===== config.mk =====
export PLATFORM = ihp-sg13g2
export DESIGN_NAME = manchester_tx_scheduler
export DESIGN_NICKNAME = d
export VERILOG_FILES = /design/src/rtl/manchester_tx_scheduler.sv
export SDC_FILE = /design/constraint.sdc
export NUM_CORES = 1
export LEC_CHECK = 0
export ABC_AREA = 1
export ABC_CLOCK_PERIOD_IN_PS = 2450
export BUFFER_PORTS_ARGS = -buffer_cell sg13g2_buf_2
export CAP_MARGIN = 0
export CELL_PAD_IN_SITES_DETAIL_PLACEMENT = 1
export CELL_PAD_IN_SITES_GLOBAL_PLACEMENT = 1
export CORE_MARGIN = 22
export CORE_UTILIZATION = 40
export CTS_CLUSTER_SIZE = 4
export DETAILED_ROUTE_END_ITERATION = 10
export PLACE_DENSITY_LB_ADDON = 0.25
export SLEW_MARGIN = 40
export SYNTH_ARGS = -nofsm -noshare
export SYNTH_HDL_FRONTEND = slang
export SYNTH_SLANG_ARGS = --single-unit
export TNS_END_PERCENT = 20

===== constraint.sdc =====
create_clock -name clk2x_i -period 2.45 [get_ports clk2x_i]
set_input_delay 0.245 -clock clk2x_i [delete_from_list [all_inputs] [get_ports clk2x_i]]
set_output_delay 0.245 -clock clk2x_i [all_outputs]
set_load 0.02 [all_outputs]

===== src/rtl/manchester_tx_scheduler.sv =====
// -----------------------------------------------------------------------------
// manchester_tx_scheduler
//
// Round-robin transmit scheduler in front of a single Manchester encoder.
// Everything runs in the encoder's 2x bit clock domain.
//
// Frame flow: IDLE -> LOAD -> WAIT_START -> WAIT_END -> GAP -> IDLE
//   IDLE        arbitrate among requesters (only while the encoder is idle)
//   LOAD        one-cycle write strobe with the latched word
//   WAIT_START  wait for enc_busy_i to rise, bounded by START_TO cycles
//   WAIT_END    wait for enc_busy_i to fall, then ack and count the frame
//   GAP         enforced idle time before the next arbitration
//
// Handshake: req_i[i] is a level request held until the matching one-cycle
// ack_o[i] pulse; req_data_i word i is stable while req_i[i] is high. grant_o
// is one-hot from arbitration until (and cleared with) the ack. A request that
// drops while granted does not cancel the frame: the latched word is still
// sent and acked.
//
// Ports
//   clk2x_i      sole clock (encoder 2x bit clock)
//   rst_i        asynchronous, active-high reset
//   req_i        per-requester level request
//   req_data_i   word i at [i*SEQ_LENGTH +: SEQ_LENGTH]
//   grant_o      one-hot grant, held until ack
//   ack_o        one-cycle pulse: frame done or abandoned
//   enc_wrn_o    registered one-cycle write strobe to the encoder
//   enc_din_o    registered word to the encoder, valid with enc_wrn_o
//   enc_busy_i   encoder dout_on
//   busy_o       high in every state except IDLE
//   err_o        one-cycle pulse when the encoder never starts
//   frame_cnt_o  completed frames, wraps; abandoned frames are not counted
//   dbg_state_o  current FSM state encoding
// -----------------------------------------------------------------------------
module manchester_tx_scheduler #(
  parameter int SEQ_LENGTH = 8,
  parameter int NUM_REQ    = 2,
  parameter int GAP_CYCLES = 4,
  parameter int START_TO   = 8
) (
  input  logic                          clk2x_i,
  input  logic                          rst_i,
  input  logic [NUM_REQ-1:0]            req_i,
  input  logic [NUM_REQ*SEQ_LENGTH-1:0] req_data_i,
  output logic [NUM_REQ-1:0]            grant_o,
  output logic [NUM_REQ-1:0]            ack_o,
  output logic                          enc_wrn_o,
  output logic [SEQ_LENGTH-1:0]         enc_din_o,
  input  logic                          enc_busy_i,
  output logic                          busy_o,
  output logic                          err_o,
  output logic [15:0]                   frame_cnt_o,
  output logic [2:0]                    dbg_state_o
);

  localparam int PTR_W   = (NUM_REQ > 1) ? $clog2(NUM_REQ) : 1;
  localparam int CNT_MAX = (START_TO > GAP_CYCLES) ? START_TO : GAP_CYCLES;
  localparam int CNT_W   = $clog2(CNT_MAX + 1);

  typedef enum logic [2:0] {
    S_IDLE       = 3'd0,
    S_LOAD       = 3'd1,
    S_WAIT_START = 3'd2,
    S_WAIT_END   = 3'd3,
    S_GAP        = 3'd4
  } state_t;

  state_t                  state_q, state_d;
  logic [PTR_W-1:0]        ptr_q, ptr_d;
  logic [CNT_W-1:0]        cnt_q, cnt_d;
  logic [NUM_REQ-1:0]      grant_q, grant_d;
  logic [NUM_REQ-1:0]      ack_q, ack_d;
  logic                    wrn_q, wrn_d;
  logic [SEQ_LENGTH-1:0]   din_q, din_d;
  logic                    err_q, err_d;
  logic [15:0]             frame_cnt_q, frame_cnt_d;

  // Round-robin pick: first set request at or after ptr_q+1, wrapping.
  logic                    arb_found;
  logic [PTR_W-1:0]        arb_idx;

  always_comb begin
    arb_found = 1'b0;
    arb_idx   = '0;
    for (int k = 1; k <= NUM_REQ; k++) begin
      if (!arb_found && req_i[(int'(ptr_q) + k) % NUM_REQ]) begin
        arb_found = 1'b1;
        arb_idx   = PTR_W'((int'(ptr_q) + k) % NUM_REQ);
      end
    end
  end

  always_comb begin
    state_d     = state_q;
    ptr_d       = ptr_q;
    cnt_d       = cnt_q;
    grant_d     = grant_q;
    ack_d       = '0;
    wrn_d       = 1'b0;
    din_d       = din_q;
    err_d       = 1'b0;
    frame_cnt_d = frame_cnt_q;

    unique case (state_q)
      S_IDLE: begin
        // A busy encoder blocks arbitration, which also covers a frame that
        // was still being shifted out when we came out of reset.
        if (arb_found && !enc_busy_i) begin
          grant_d = NUM_REQ'(1) << arb_idx;
          din_d   = req_data_i[int'(arb_idx)*SEQ_LENGTH +: SEQ_LENGTH];
          ptr_d   = arb_idx;
          wrn_d   = 1'b1;  // strobe is high for exactly the LOAD cycle
          state_d = S_LOAD;
        end
      end

      S_LOAD: begin
        cnt_d   = CNT_W'(START_TO);
        state_d = S_WAIT_START;
      end

      S_WAIT_START: begin
        if (enc_busy_i) begin
          state_d = S_WAIT_END;
        end else if (cnt_q == CNT_W'(1)) begin
          // Encoder never started: abandon the word, release the requester.
          err_d   = 1'b1;
          ack_d   = grant_q;
          grant_d = '0;
          cnt_d   = CNT_W'(GAP_CYCLES);
          state_d = S_GAP;
        end else begin
          cnt_d = cnt_q - CNT_W'(1);
        end
      end

      S_WAIT_END: begin
        if (!enc_busy_i) begin
          ack_d       = grant_q;
          grant_d     = '0;
          frame_cnt_d = frame_cnt_q + 16'd1;
          cnt_d       = CNT_W'(GAP_CYCLES);
          state_d     = S_GAP;
        end
      end

      S_GAP: begin
        if (cnt_q == CNT_W'(1)) begin
          state_d = S_IDLE;
        end else begin
          cnt_d = cnt_q - CNT_W'(1);
        end
      end

      default: state_d = S_IDLE;
    endcase
  end

  always_ff @(posedge clk2x_i or posedge rst_i) begin
    if (rst_i) begin
      state_q     <= S_IDLE;
      ptr_q       <= PTR_W'(NUM_REQ - 1);  // requester 0 wins first
      cnt_q       <= '0;
      grant_q     <= '0;
      ack_q       <= '0;
      wrn_q       <= 1'b0;
      din_q       <= '0;
      err_q       <= 1'b0;
      frame_cnt_q <= '0;
    end else begin
      state_q     <= state_d;
      ptr_q       <= ptr_d;
      cnt_q       <= cnt_d;
      grant_q     <= grant_d;
      ack_q       <= ack_d;
      wrn_q       <= wrn_d;
      din_q       <= din_d;
      err_q       <= err_d;
      frame_cnt_q <= frame_cnt_d;
    end
  end

  assign grant_o     = grant_q;
  assign ack_o       = ack_q;
  assign enc_wrn_o   = wrn_q;
  assign enc_din_o   = din_q;
  assign err_o       = err_q;
  assign frame_cnt_o = frame_cnt_q;
  assign busy_o      = (state_q != S_IDLE);
  assign dbg_state_o = state_q;

endmodule


==> run_results.csv, run 1 <==
group,metric,value,unit
cells_and_area,diodes,0,
setup_path,slowest_stage,"dfrbpq_1",
sta,setup_ws,1.052,ns
logic_synthesis,synth_area,0.003313,mm²
sta,finalMaxSlewViolations,0,
drt,first_pass_iters,4,
logic_synthesis,syn-mean-instance-area,17.72,µm²
drt,initialDrtViolationCount,29,
place,preCtsSetupSlack,1.064,ns
cells_and_area,final_cell_mix,"buf_2, dfrbpq_1, inv_1",
place,gp_congestion,0.5328,
global_route,grt_pass1_vias,1517,
drt,ant_nets,0,
place,port_buffers,54,
clock_network,hold_buffers,0,
floorplanning,die-area,0.01823,mm²
setup_path,start_kind,"register",
pwr,p_leak,241.4,nW
place,numPlacedInstances,245,
floorplanning,die_width,135.0,µm
global_route,grt_max_degree,9,
logic_synthesis,synth_warnings,1,
logic_synthesis,netlist.area_leader.share,0.5619,
pwr,ir_drop,2.427,mV
setup_path,critical_path_class,"reg2reg",
drt,wl_per_cell,24.91,µm
floorplanning,core_area,0.007887,mm²
floorplanning,ios,55,
logic_synthesis,ys_seq_area_frac,0.5619,
logic_synthesis,synth_largest_area_cell,"dfrbpq_1",
logic_synthesis,synth.distinct_cells,25,
setup_path,critPathRequiredTime,2.55,ns
clock_network,clk_latency,0.22,ns
sta,timing.fmax,715.6,MHz
clock_network,clk_pin_slew,0.04,ns
logic_synthesis,synthesis.nets,208,
sta,worst_slew_pin_slew,0.4621,ns
cells_and_area,layout-drive-gt1-share,0.2852,
worst_hold_path,hold_path_class,"in2reg",
logic_synthesis,synth_cells,187,
pwr,power_density,521.6,mW/mm²
cells_and_area,nets,277,
run,maxCapViolations,0,
sta,finalCritPeriodShare,0.5704,
floorplanning,start_util,0.4201,
drt,via_per_inst,5.313,
setup_path,crit_fanout,7,
clock_network,post_cts_resize_count,0,
sta,fin_crit,1.398,ns
clock_network,h-tree-depth,3,
place,dp_hpwl,5211,µm
cells_and_area,instances_no_fill,256,
pwr,clkPwrFrac,0.133,
clock_network,cts_root_buffer,"buf_4",
pwr,power.internal,1.490,mW
sta,setup_viol,0,
pwr,p_sw,0.5821,mW
setup_path,critPathCaptureType,"register",
drt,wl,6378,µm
setup_path,worstPathArrival,1.49,ns
sta,hold_viol,0,
cells_and_area,final_common_cell,"buf_2",
clock_network,cts_buffer_depth,2,
drt,via_count,1360,
sta,slew_headroom,0.8157,
sta,rsz0062_at_grt,"false",
setup_path,crit_chain,"inv_2 -> nor2_2 -> inv_1 -> nor2b_1 -> inv_1 -> nor2_2 -> inv_4 -> nor2b_2 -> nand3_1 -> nor2b_1 -> xor2_1",
pwr,pwr-share-comb,0.301,
sta,finalClockSkew,0.006960,ns
global_route,antenna_found_initial,0,
clock_network,numCtsBuffers,9,
floorplanning,core.rowCount,23,
logic_synthesis,synthTopCellsByArea,"dfrbpq_1, mux2_1, xnor2_1",
clock_network,cts_setup_buffers,0,
run_status,status,"completed",
cells_and_area,areaGrowthSynthToFinish,19.93,%
global_route,grtUsageTotal,0.05147,
sta,setup_tns,0,ns
logic_synthesis,synth_seq_cells,38,
setup_path,max_stage_delay,0.23,ns
clock_network,cts_tree,"done",
floorplanning,dieHeight,135.0,µm
floorplanning,taps,0,
pwr,swShare,0.2808,
sta,drv_fanout,0,
pwr,seqPwrFrac,0.566,
global_route,grt_overflow_total,0,
drt,drc,0,
global_route,grt_pass1_wl,9986,µm
clock_network,clock-sinks,38,
[path summary, 6_finish.rpt]
kind | start | end | slack [ns] | depth (start not counted)
setup / recovery | dbg_state_o[1] | frame_cnt_o[12] | 1.05 | 11
hold / removal | enc_busy_i | err_o | 0.22 | 2
setup reg to reg | dbg_state_o[1] | frame_cnt_o[12] | 1.05 | 11
hold reg to reg | frame_cnt_o[12] | frame_cnt_o[12] | 0.29 | 1
max in group asynchronous | rst_i | ack_o[1] | 1.64 | 4
min in group asynchronous | rst_i | enc_din_o[3] | 0.29 | 2
[Yosys cell counts (all sizes together)]
master / n
nand2: 20
mux2: 16
nand2b: 1
xnor2: 13
buf: 3
nor2b: 4
inv: 30
a221oi: 1
xor2: 3
o21ai: 8
nand3: 4
and2: 1
nor3: 9
nand3b: 1
nor2: 22
nand4: 2
dfrbpq: 38
a21oi: 9
nor4: 2
[state kept, by name, indices dropped and copies added, names as in the netlist]
| register | cells |
|---|---|
| frame_cnt_o | 16 |
| enc_din_o | 8 |
| cnt_q | 4 |
| dbg_state_o | 3 |
| ack_o | 2 |
| grant_o | 2 |
| enc_wrn_o | 1 |
| err_o | 1 |
| ptr_q | 1 |
[cell families (layout without fill, tap and decap cells)]
group           count (synthesis)  in the layout  synth area share
simple gates                   66             66            0.1709
flops                          38             38            0.5619
buf+inv                        33            102           0.05860
compound gates                 18             18           0.05093
xor+xnor                       16             16           0.07010
mux                            16             16           0.08762
[routing by layer]
| layer | routed length [µm] | vias up | GRT usage |
|---|---|---|---|
| Metal2 | 3527 | 591 | 0.1282 |
| Metal4 | 1 | 0 | 0 |
| Metal1 | - | 767 | - |
| Metal5 | 0 | - | 0 |
| Metal3 | 2849 | 2 | 0.08317 |
[stage by stage]
step | power [mW] | hold slack, ns | util | area [µm²]
final | 2.073 | 0.2228 | 0.5038 | 3974
after global routing | 2.191 | 0.2147 | 0.5038 | 3974
after CTS | 2.101 | 0.2138 | 0.5038 | 3974
after detailed placement | 1.819 | 0.2812 | 0.4859 | 3832
after global placement | 1.804 | 0.2788 | 0.4859 | 3832
after floorplan | 1.591 | 0.2806 | - | 3313
[area by class of cell]
class,count,area [µm²]
fill,543,3914
sequential,38,1862
multi-input combinational,116,1257
timing repair buffer,61,540.7
inverter,30,172.4
clock buffer,9,130.6
clock inverter,2,10.89
[power by group through the flow]
stage | sequential [mW] | combinational, mW | clock [mW]
final | 1.17 | 0.624 | 0.275
after global routing | 1.19 | 0.692 | 0.310
after CTS | 1.18 | 0.637 | 0.288
after detailed placement | 1.18 | 0.634 | 0
after global placement | 1.18 | 0.623 | 0
after floorplan | 1.25 | 0.340 | 0
[critical path, delay by kind of cell, from the launching register on]
kind	cells	cell delay, ns
XOR/XNOR	1	0.12
buffers and inverters	4	0.25
flip-flops	1	0.23
AND/OR/NAND/NOR	6	0.65
No activity file was read; power rests on OpenSTA's default activity.
==> inputs of run 2 (changes only) <==
--- a/config.mk
+++ b/config.mk
@@ -5,8 +5,8 @@
 export SDC_FILE = /design/constraint.sdc
 export NUM_CORES = 1
 export LEC_CHECK = 0
-export ABC_AREA = 1
-export ABC_CLOCK_PERIOD_IN_PS = 2450
+export ABC_AREA = 0
+export ABC_CLOCK_PERIOD_IN_PS = 1400
 export BUFFER_PORTS_ARGS = -buffer_cell sg13g2_buf_2
 export CAP_MARGIN = 0
 export CELL_PAD_IN_SITES_DETAIL_PLACEMENT = 1
==> constraint.sdc (replaced) <==
create_clock -name clk2x_i -period 1.4 [get_ports clk2x_i]
set_input_delay 0.14 -clock clk2x_i [delete_from_list [all_inputs] [get_ports clk2x_i]]
set_output_delay 0.14 -clock clk2x_i [all_outputs]
set_load 0.02 [all_outputs]
==> run 2 against run 1 <==
Effect of this change: combinational power is 57% higher; total power increased by 70%; cell count decreased by 12%; routed wire length increased by 4.7%; clock power rose by 76%; synthesized cell count shrank 17%; sequential share of layout area grew 1.7 points; critical path type unchanged; largest power group unchanged.
==> run_results.csv, run 2 <==
group,metric,value,unit
logic_synthesis,netlist_top_cells_count,"dfrbpq_1, mux2_1, nand2_1",
drt,first_pass_iters,4,
sta,setup_ws,0.1806,ns
drt,via_per_inst,5.942,
worst_hold_path,hold_path_class,"in2reg",
clock_network,cts_root_buffer,"buf_4",
logic_synthesis,syn-mean-instance-area,20.56,µm²
clock_network,cts_buffer_depth,2,
global_route,grt_overflow_total,0,
sta,drv_fanout,0,
logic_synthesis,netlist.area_leader.share,0.5843,
sta,fin_crit,1.219,ns
setup_path,critical_path_class,"reg2reg",
logic_synthesis,synth_warnings,1,
clock_network,hold_buffers,0,
setup_path,worstPathArrival,1.34,ns
worst_hold_path,hold_path_depth,3,
drt,wl_metal2,3873,µm
floorplanning,taps,0,
global_route,grt_pass1_vias,1430,
logic_synthesis,synth_largest_area_cell,"dfrbpq_1",
clock_network,cts_tree,"done",
place,port_buffers,54,
floorplanning,start_util,0.4127,
cells_and_area,final_cell_mix,"buf_2, dfrbpq_1, mux2_1",
setup_path,start_kind,"register",
floorplanning,ios,55,
cells_and_area,nets,247,
drt,wl_per_cell,29.54,µm
place,dp_hpwl,5416,µm
floorplanning,core.rowCount,23,
floorplanning,die_width,133.3,µm
setup_path,crit_cells,5,
setup_path,crit_fanout,8,
logic_synthesis,synth_area,0.003186,mm²
place,gp_congestion,0.5050,
setup_path,critPathBufInv,0,
logic_synthesis,synthesis.nets,176,
floorplanning,die-area,0.01776,mm²
global_route,grt_pass1_wl,10060,µm
setup_path,reg2regPathDepth,5,
floorplanning,core_area,0.007720,mm²
clock_network,post_cts_resize_count,0,
logic_synthesis,synth.distinct_cells,27,
clock_network,clock-sinks,38,
setup_path,max_stage_delay,0.27,ns
sta,setup_viol,0,
logic_synthesis,synth_cells,155,
worst_hold_path,hold_start,"enc_busy_i",
global_route,grt_max_degree,9,
sta,finalCritPeriodShare,0.8710,
place,preCtsSetupSlack,0.1825,ns
drt,drc,0,
pwr,p_total,3.530,mW
pwr,ir_drop,7.134,mV
cells_and_area,largest_reg_flops,16,
clock_network,cts_setup_buffers,0,
sta,hold_viol,0,
cells_and_area,final_common_cell,"buf_2",
cells_and_area,diodes,0,
setup_path,crit_start,"dbg_state_o[1]",
cells_and_area,areaGrowthSynthToFinish,20.27,%
setup_path,critPathCaptureType,"register",
setup_path,crit_chain,"nand2b_2 -> nor4_2 -> and2_2 -> nand4_1 -> xnor2_1",
sta,timing.fmax,820.0,MHz
floorplanning,dieHeight,133.3,µm
clock_network,numCtsBuffers,9,
logic_synthesis,ys_seq_area_frac,0.5843,
drt,wl_metal3,2739,µm
logic_synthesis,yosysMostFrequentCell,"dfrbpq_1",
drt,route.metal4.wl,64,µm
sta,finalClockSkew,0.004800,ns
run_status,status,"completed",
logic_synthesis,synthFlopType,"dfrbpq_1",
drt,initialDrtViolationCount,43,
setup_path,r2r_start,"dbg_state_o[1]",
drt,via_count,1343,
drt,wl,6677,µm
logic_synthesis,synthTopCellsByArea,"dfrbpq_1, mux2_1, xnor2_1",
global_route,grtUsageTotal,0.05353,
drt,ant_nets,0,
sta,setup_tns,0,ns
setup_path,crit_family,"simple AND/OR/NAND/NOR gates",
sta,holdWs,0.1248,ns
sta,rsz0062_at_grt,"false",
setup_path,critPathRequiredTime,1.52,ns
logic_synthesis,synth_seq_cells,38,
pwr,power_density,921.2,mW/mm²
sta,slew_headroom,0.8917,
clock_network,h-tree-depth,3,
clock_network,clk_pin_slew,0.04,ns
sta,worst_slew_pin_slew,0.2716,ns
run,maxCapViolations,0,
pwr,p_leak,239.3,nW
setup_path,slowest_stage,"nor4_2",
global_route,antenna_found_initial,0,
sta,finalMaxSlewViolations,0,
clock_network,clk_latency,0.23,ns
cells_and_area,layout-drive-gt1-share,0.3097,
## run 2: kinds of logic (layout without fill, tap and decap cells)
kind of cell | Yosys count | in the layout | synth area share
xor+xnor | 16 | 16 | 0.07289
compound gates | 21 | 21 | 0.06433
buf+inv | 9 | 80 | 0.02790
simple gates | 55 | 55 | 0.1595
flops | 38 | 38 | 0.5843
mux | 16 | 16 | 0.09112
## run 2: cell type report
class | count | area [µm²]
Clock buffer | 9 | 130.6
Clock inverter | 2 | 10.89
Fill cell | 534 | 3888
Inverter | 5 | 27.22
Multi-Input combinational cell | 108 | 1236
Sequential cell | 38 | 1862
Timing Repair Buffer | 64 | 566.1
## run 2: worst reg2reg max path: stages, from the launching register on
cell and delay (ns):
dfrbpq_1 0.26, nand2b_2 0.13, nor4_2 0.27, and2_2 0.20
nand4_1 0.14, xnor2_1 0.11
## run 2: report_power, final
part / switching (mW) / internal, mW
logic: 0.537 / 0.442
clock network: 0.244 / 0.239
registers: 0.168 / 1.90
## run 2: final timing paths
check | to | slack, ns
max in group asynchronous | enc_din_o[7] | 0.88
max reg2reg | frame_cnt_o[15] | 0.18
min reg2reg | frame_cnt_o[15] | 0.28
min | dbg_state_o[0] | 0.12
min in group asynchronous | enc_din_o[4] | 0.23
max | frame_cnt_o[15] | 0.18
## run 2: per-layer routing
metal / track usage / part of all wire / vias to the layer above
Metal1: - / - / 702
Metal5: 0 / 0 / -
Metal4: 0 / 0.0096 / 0
Metal3: 0.07751 / 0.41 / 17
Metal2: 0.1453 / 0.58 / 624
## run 2: through the flow
step	cell area, µm²	util	cells
floorplan	3186	-	155
global placement	3690	0.4780	215
detailed placement	3690	0.4780	215
CTS	3832	0.4964	226
global route	3832	0.4964	226
finish	3832	0.4964	226
==> inputs of run 3 (changes only) <==
--- a/config.mk
+++ b/config.mk
@@ -12,7 +12,7 @@
 export CELL_PAD_IN_SITES_DETAIL_PLACEMENT = 1
 export CELL_PAD_IN_SITES_GLOBAL_PLACEMENT = 1
 export CORE_MARGIN = 22
-export CORE_UTILIZATION = 40
+export CORE_UTILIZATION = 42
 export CTS_CLUSTER_SIZE = 4
 export DETAILED_ROUTE_END_ITERATION = 10
 export PLACE_DENSITY_LB_ADDON = 0.25
==> run 3 against run 2 <==
Effect of this change: routed wire length up 0.43%; global-route usage up 0.30 points; hold slack better by 0.012 ns; highest routed layer unchanged; register-to-register slack worse by 0.02 ns; clock skew down 0.0021 ns; critical path type unchanged; count of clock-buffer cells in the layout unchanged; final area up 0.47%; combinational power about the same; largest cell class unchanged; setup slack worse by 0.023 ns; sequential share of layout area down 0.23 points; cell count up 1.3%.
==> run_results.csv, run 3 (same netlist as run 2, synthesis figures left out) <==
group,metric,value,unit
clock_network,clk_latency,0.22,ns
global_route,grt_pass1_wl,10520,µm
floorplanning,die_width,131.1,µm
floorplanning,taps,0,
floorplanning,core_area,0.007225,mm²
sta,setup_viol,0,
floorplanning,start_util,0.4410,
setup_path,critPathRequiredTime,1.50,ns
run_status,status,"completed",
floorplanning,die-area,0.01719,mm²
sta,setup_ws,0.1572,ns
drt,wl,6706,µm
sta,finalCritPeriodShare,0.8877,
clock_network,clock-sinks,38,
worst_hold_path,hold_start,"enc_busy_i",
sta,timing.fmax,804.6,MHz
pwr,clkPwrFrac,0.133,
cells_and_area,final_common_cell,"buf_2",
cells_and_area,areaGrowthSynthToFinish,20.84,%
global_route,grt_max_degree,9,
floorplanning,core.rowCount,22,
drt,wl_metal3,2662,µm
setup_path,worstPathArrival,1.35,ns
pwr,pwr-share-comb,0.286,
sta,drv_fanout,0,
worst_hold_path,hold_path_class,"in2reg",
floorplanning,dieHeight,131.1,µm
drt,via_per_inst,5.843,
sta,rsz0062_at_grt,"false",
drt,ant_nets,0,
pwr,power.internal,2.588,mW
setup_path,r2r_start,"dbg_state_o[1]",
drt,first_pass_iters,4,
clock_network,cts_tree,"done",
sta,fin_crit,1.243,ns
cells_and_area,instances_no_fill,229,
sta,setup_tns,0,ns
pwr,p_leak,210.2,nW
sta,hold_viol,0,
pwr,power_density,919.8,mW/mm²
cells_and_area,layout-drive-gt1-share,0.2969,
sta,finalClockSkew,0.002711,ns
setup_path,start_kind,"register",
cells_and_area,diodes,0,
global_route,grt_overflow_total,0,
place,gp_congestion,0.5652,
pwr,ir_drop,4.923,mV
setup_path,crit_start,"dbg_state_o[1]",
global_route,grt_pass1_vias,1492,
drt,wl_per_cell,29.28,µm
sta,slew_headroom,0.8819,
cells_and_area,final_cell_mix,"buf_2, dfrbpq_1, mux2_1",
place,preCtsSetupSlack,0.1854,ns
sta,worst_slew_pin_slew,0.2962,ns
place,numPlacedInstances,218,
clock_network,cts_setup_buffers,0,
cells_and_area,nFillCells,478,
global_route,grtUsageTotal,0.05656,
run,maxCapViolations,0,
clock_network,cts_buffer_depth,2,
pwr,p_sw,0.9528,mW
cells_and_area,largest_reg_flops,16,
clock_network,cts_root_buffer,"buf_4",
drt,initialDrtViolationCount,62,
setup_path,critPathCaptureType,"register",
place,dp_hpwl,5414,µm
drt,route.metal4.wl,156,µm
clock_network,hold_buffers,0,
pwr,seqPwrFrac,0.581,
clock_network,post_cts_resize_count,0,
sta,finalMaxSlewViolations,0,
pwr,swShare,0.2690,
drt,wl_metal2,3887,µm
cells_and_area,nets,250,
clock_network,h-tree-depth,3,
setup_path,critical_path_class,"reg2reg",
global_route,antenna_found_initial,0,
clock_network,numCtsBuffers,9,
place,port_buffers,54,
setup_path,crit_fanout,8,
floorplanning,ios,55,
drt,drc,0,
clock_network,clk_pin_slew,0.04,ns
drt,via_count,1338,
## run 3: layout make-up
| class | instances | area [µm²] | area share |
|---|---|---|---|
| clock buffer | 9 | 130.6 | 0.03393 |
| clock inverter | 2 | 10.89 | 0.002828 |
| inverter | 5 | 27.22 | 0.007069 |
| multi-input combinational | 108 | 1236 | 0.3209 |
| sequential | 38 | 1862 | 0.4835 |
| timing repair buffer | 67 | 584.2 | 0.1517 |
## run 3: power groups by stage
stage	sequential [mW]	combinational [mW]	clock, mW
after CTS	2.06	1.03	0.491
after global routing	2.09	1.11	0.537
after detailed placement	2.08	1.02	0
after floorplan	2.17	0.550	0
final	2.06	1.01	0.471
after global placement	2.06	0.979	0
## run 3: path summary, 6_finish.rpt
kind / endpoint / slack (ns) / cells after the start
worst max-delay path: frame_cnt_o[15] / 0.16 / 5
min in group asynchronous: frame_cnt_o[8] / 0.26 / 2
worst min register to register: frame_cnt_o[15] / 0.29 / 1
worst min-delay path: dbg_state_o[0] / 0.14 / 3
worst max register to register: frame_cnt_o[15] / 0.16 / 5
max in group asynchronous: dbg_state_o[1] / 0.83 / 3
## run 3: stage by stage
stage | hold WS [ns] | cell area (µm²) | util | total power, mW
3_5_place_dp | 0.2745 | 3709 | 0.5133 | 3.100
5_1_grt | 0.1280 | 3850 | 0.5329 | 3.734
6_report | 0.1370 | 3850 | 0.5329 | 3.541
2_1_floorplan | 0.2642 | 3186 | - | 2.719
4_1_cts | 0.1267 | 3850 | 0.5329 | 3.580
3_3_place_gp | 0.2694 | 3709 | 0.5133 | 3.037
## run 3: routing by layer
metal | vias up | share of wire | global-route usage
Metal5 | - | 0 | 0
Metal4 | 0 | 0.023 | 0.002967
Metal3 | 18 | 0.40 | 0.08082
Metal2 | 614 | 0.58 | 0.1518
Metal1 | 706 | - | -
## run 3: critical path, stage by stage (launching register included)
cell	delay, ns
dfrbpq_1	0.26
nand2b_2	0.13
nor4_2	0.26
and2_2	0.20
nand4_1	0.15
xnor2_1	0.12
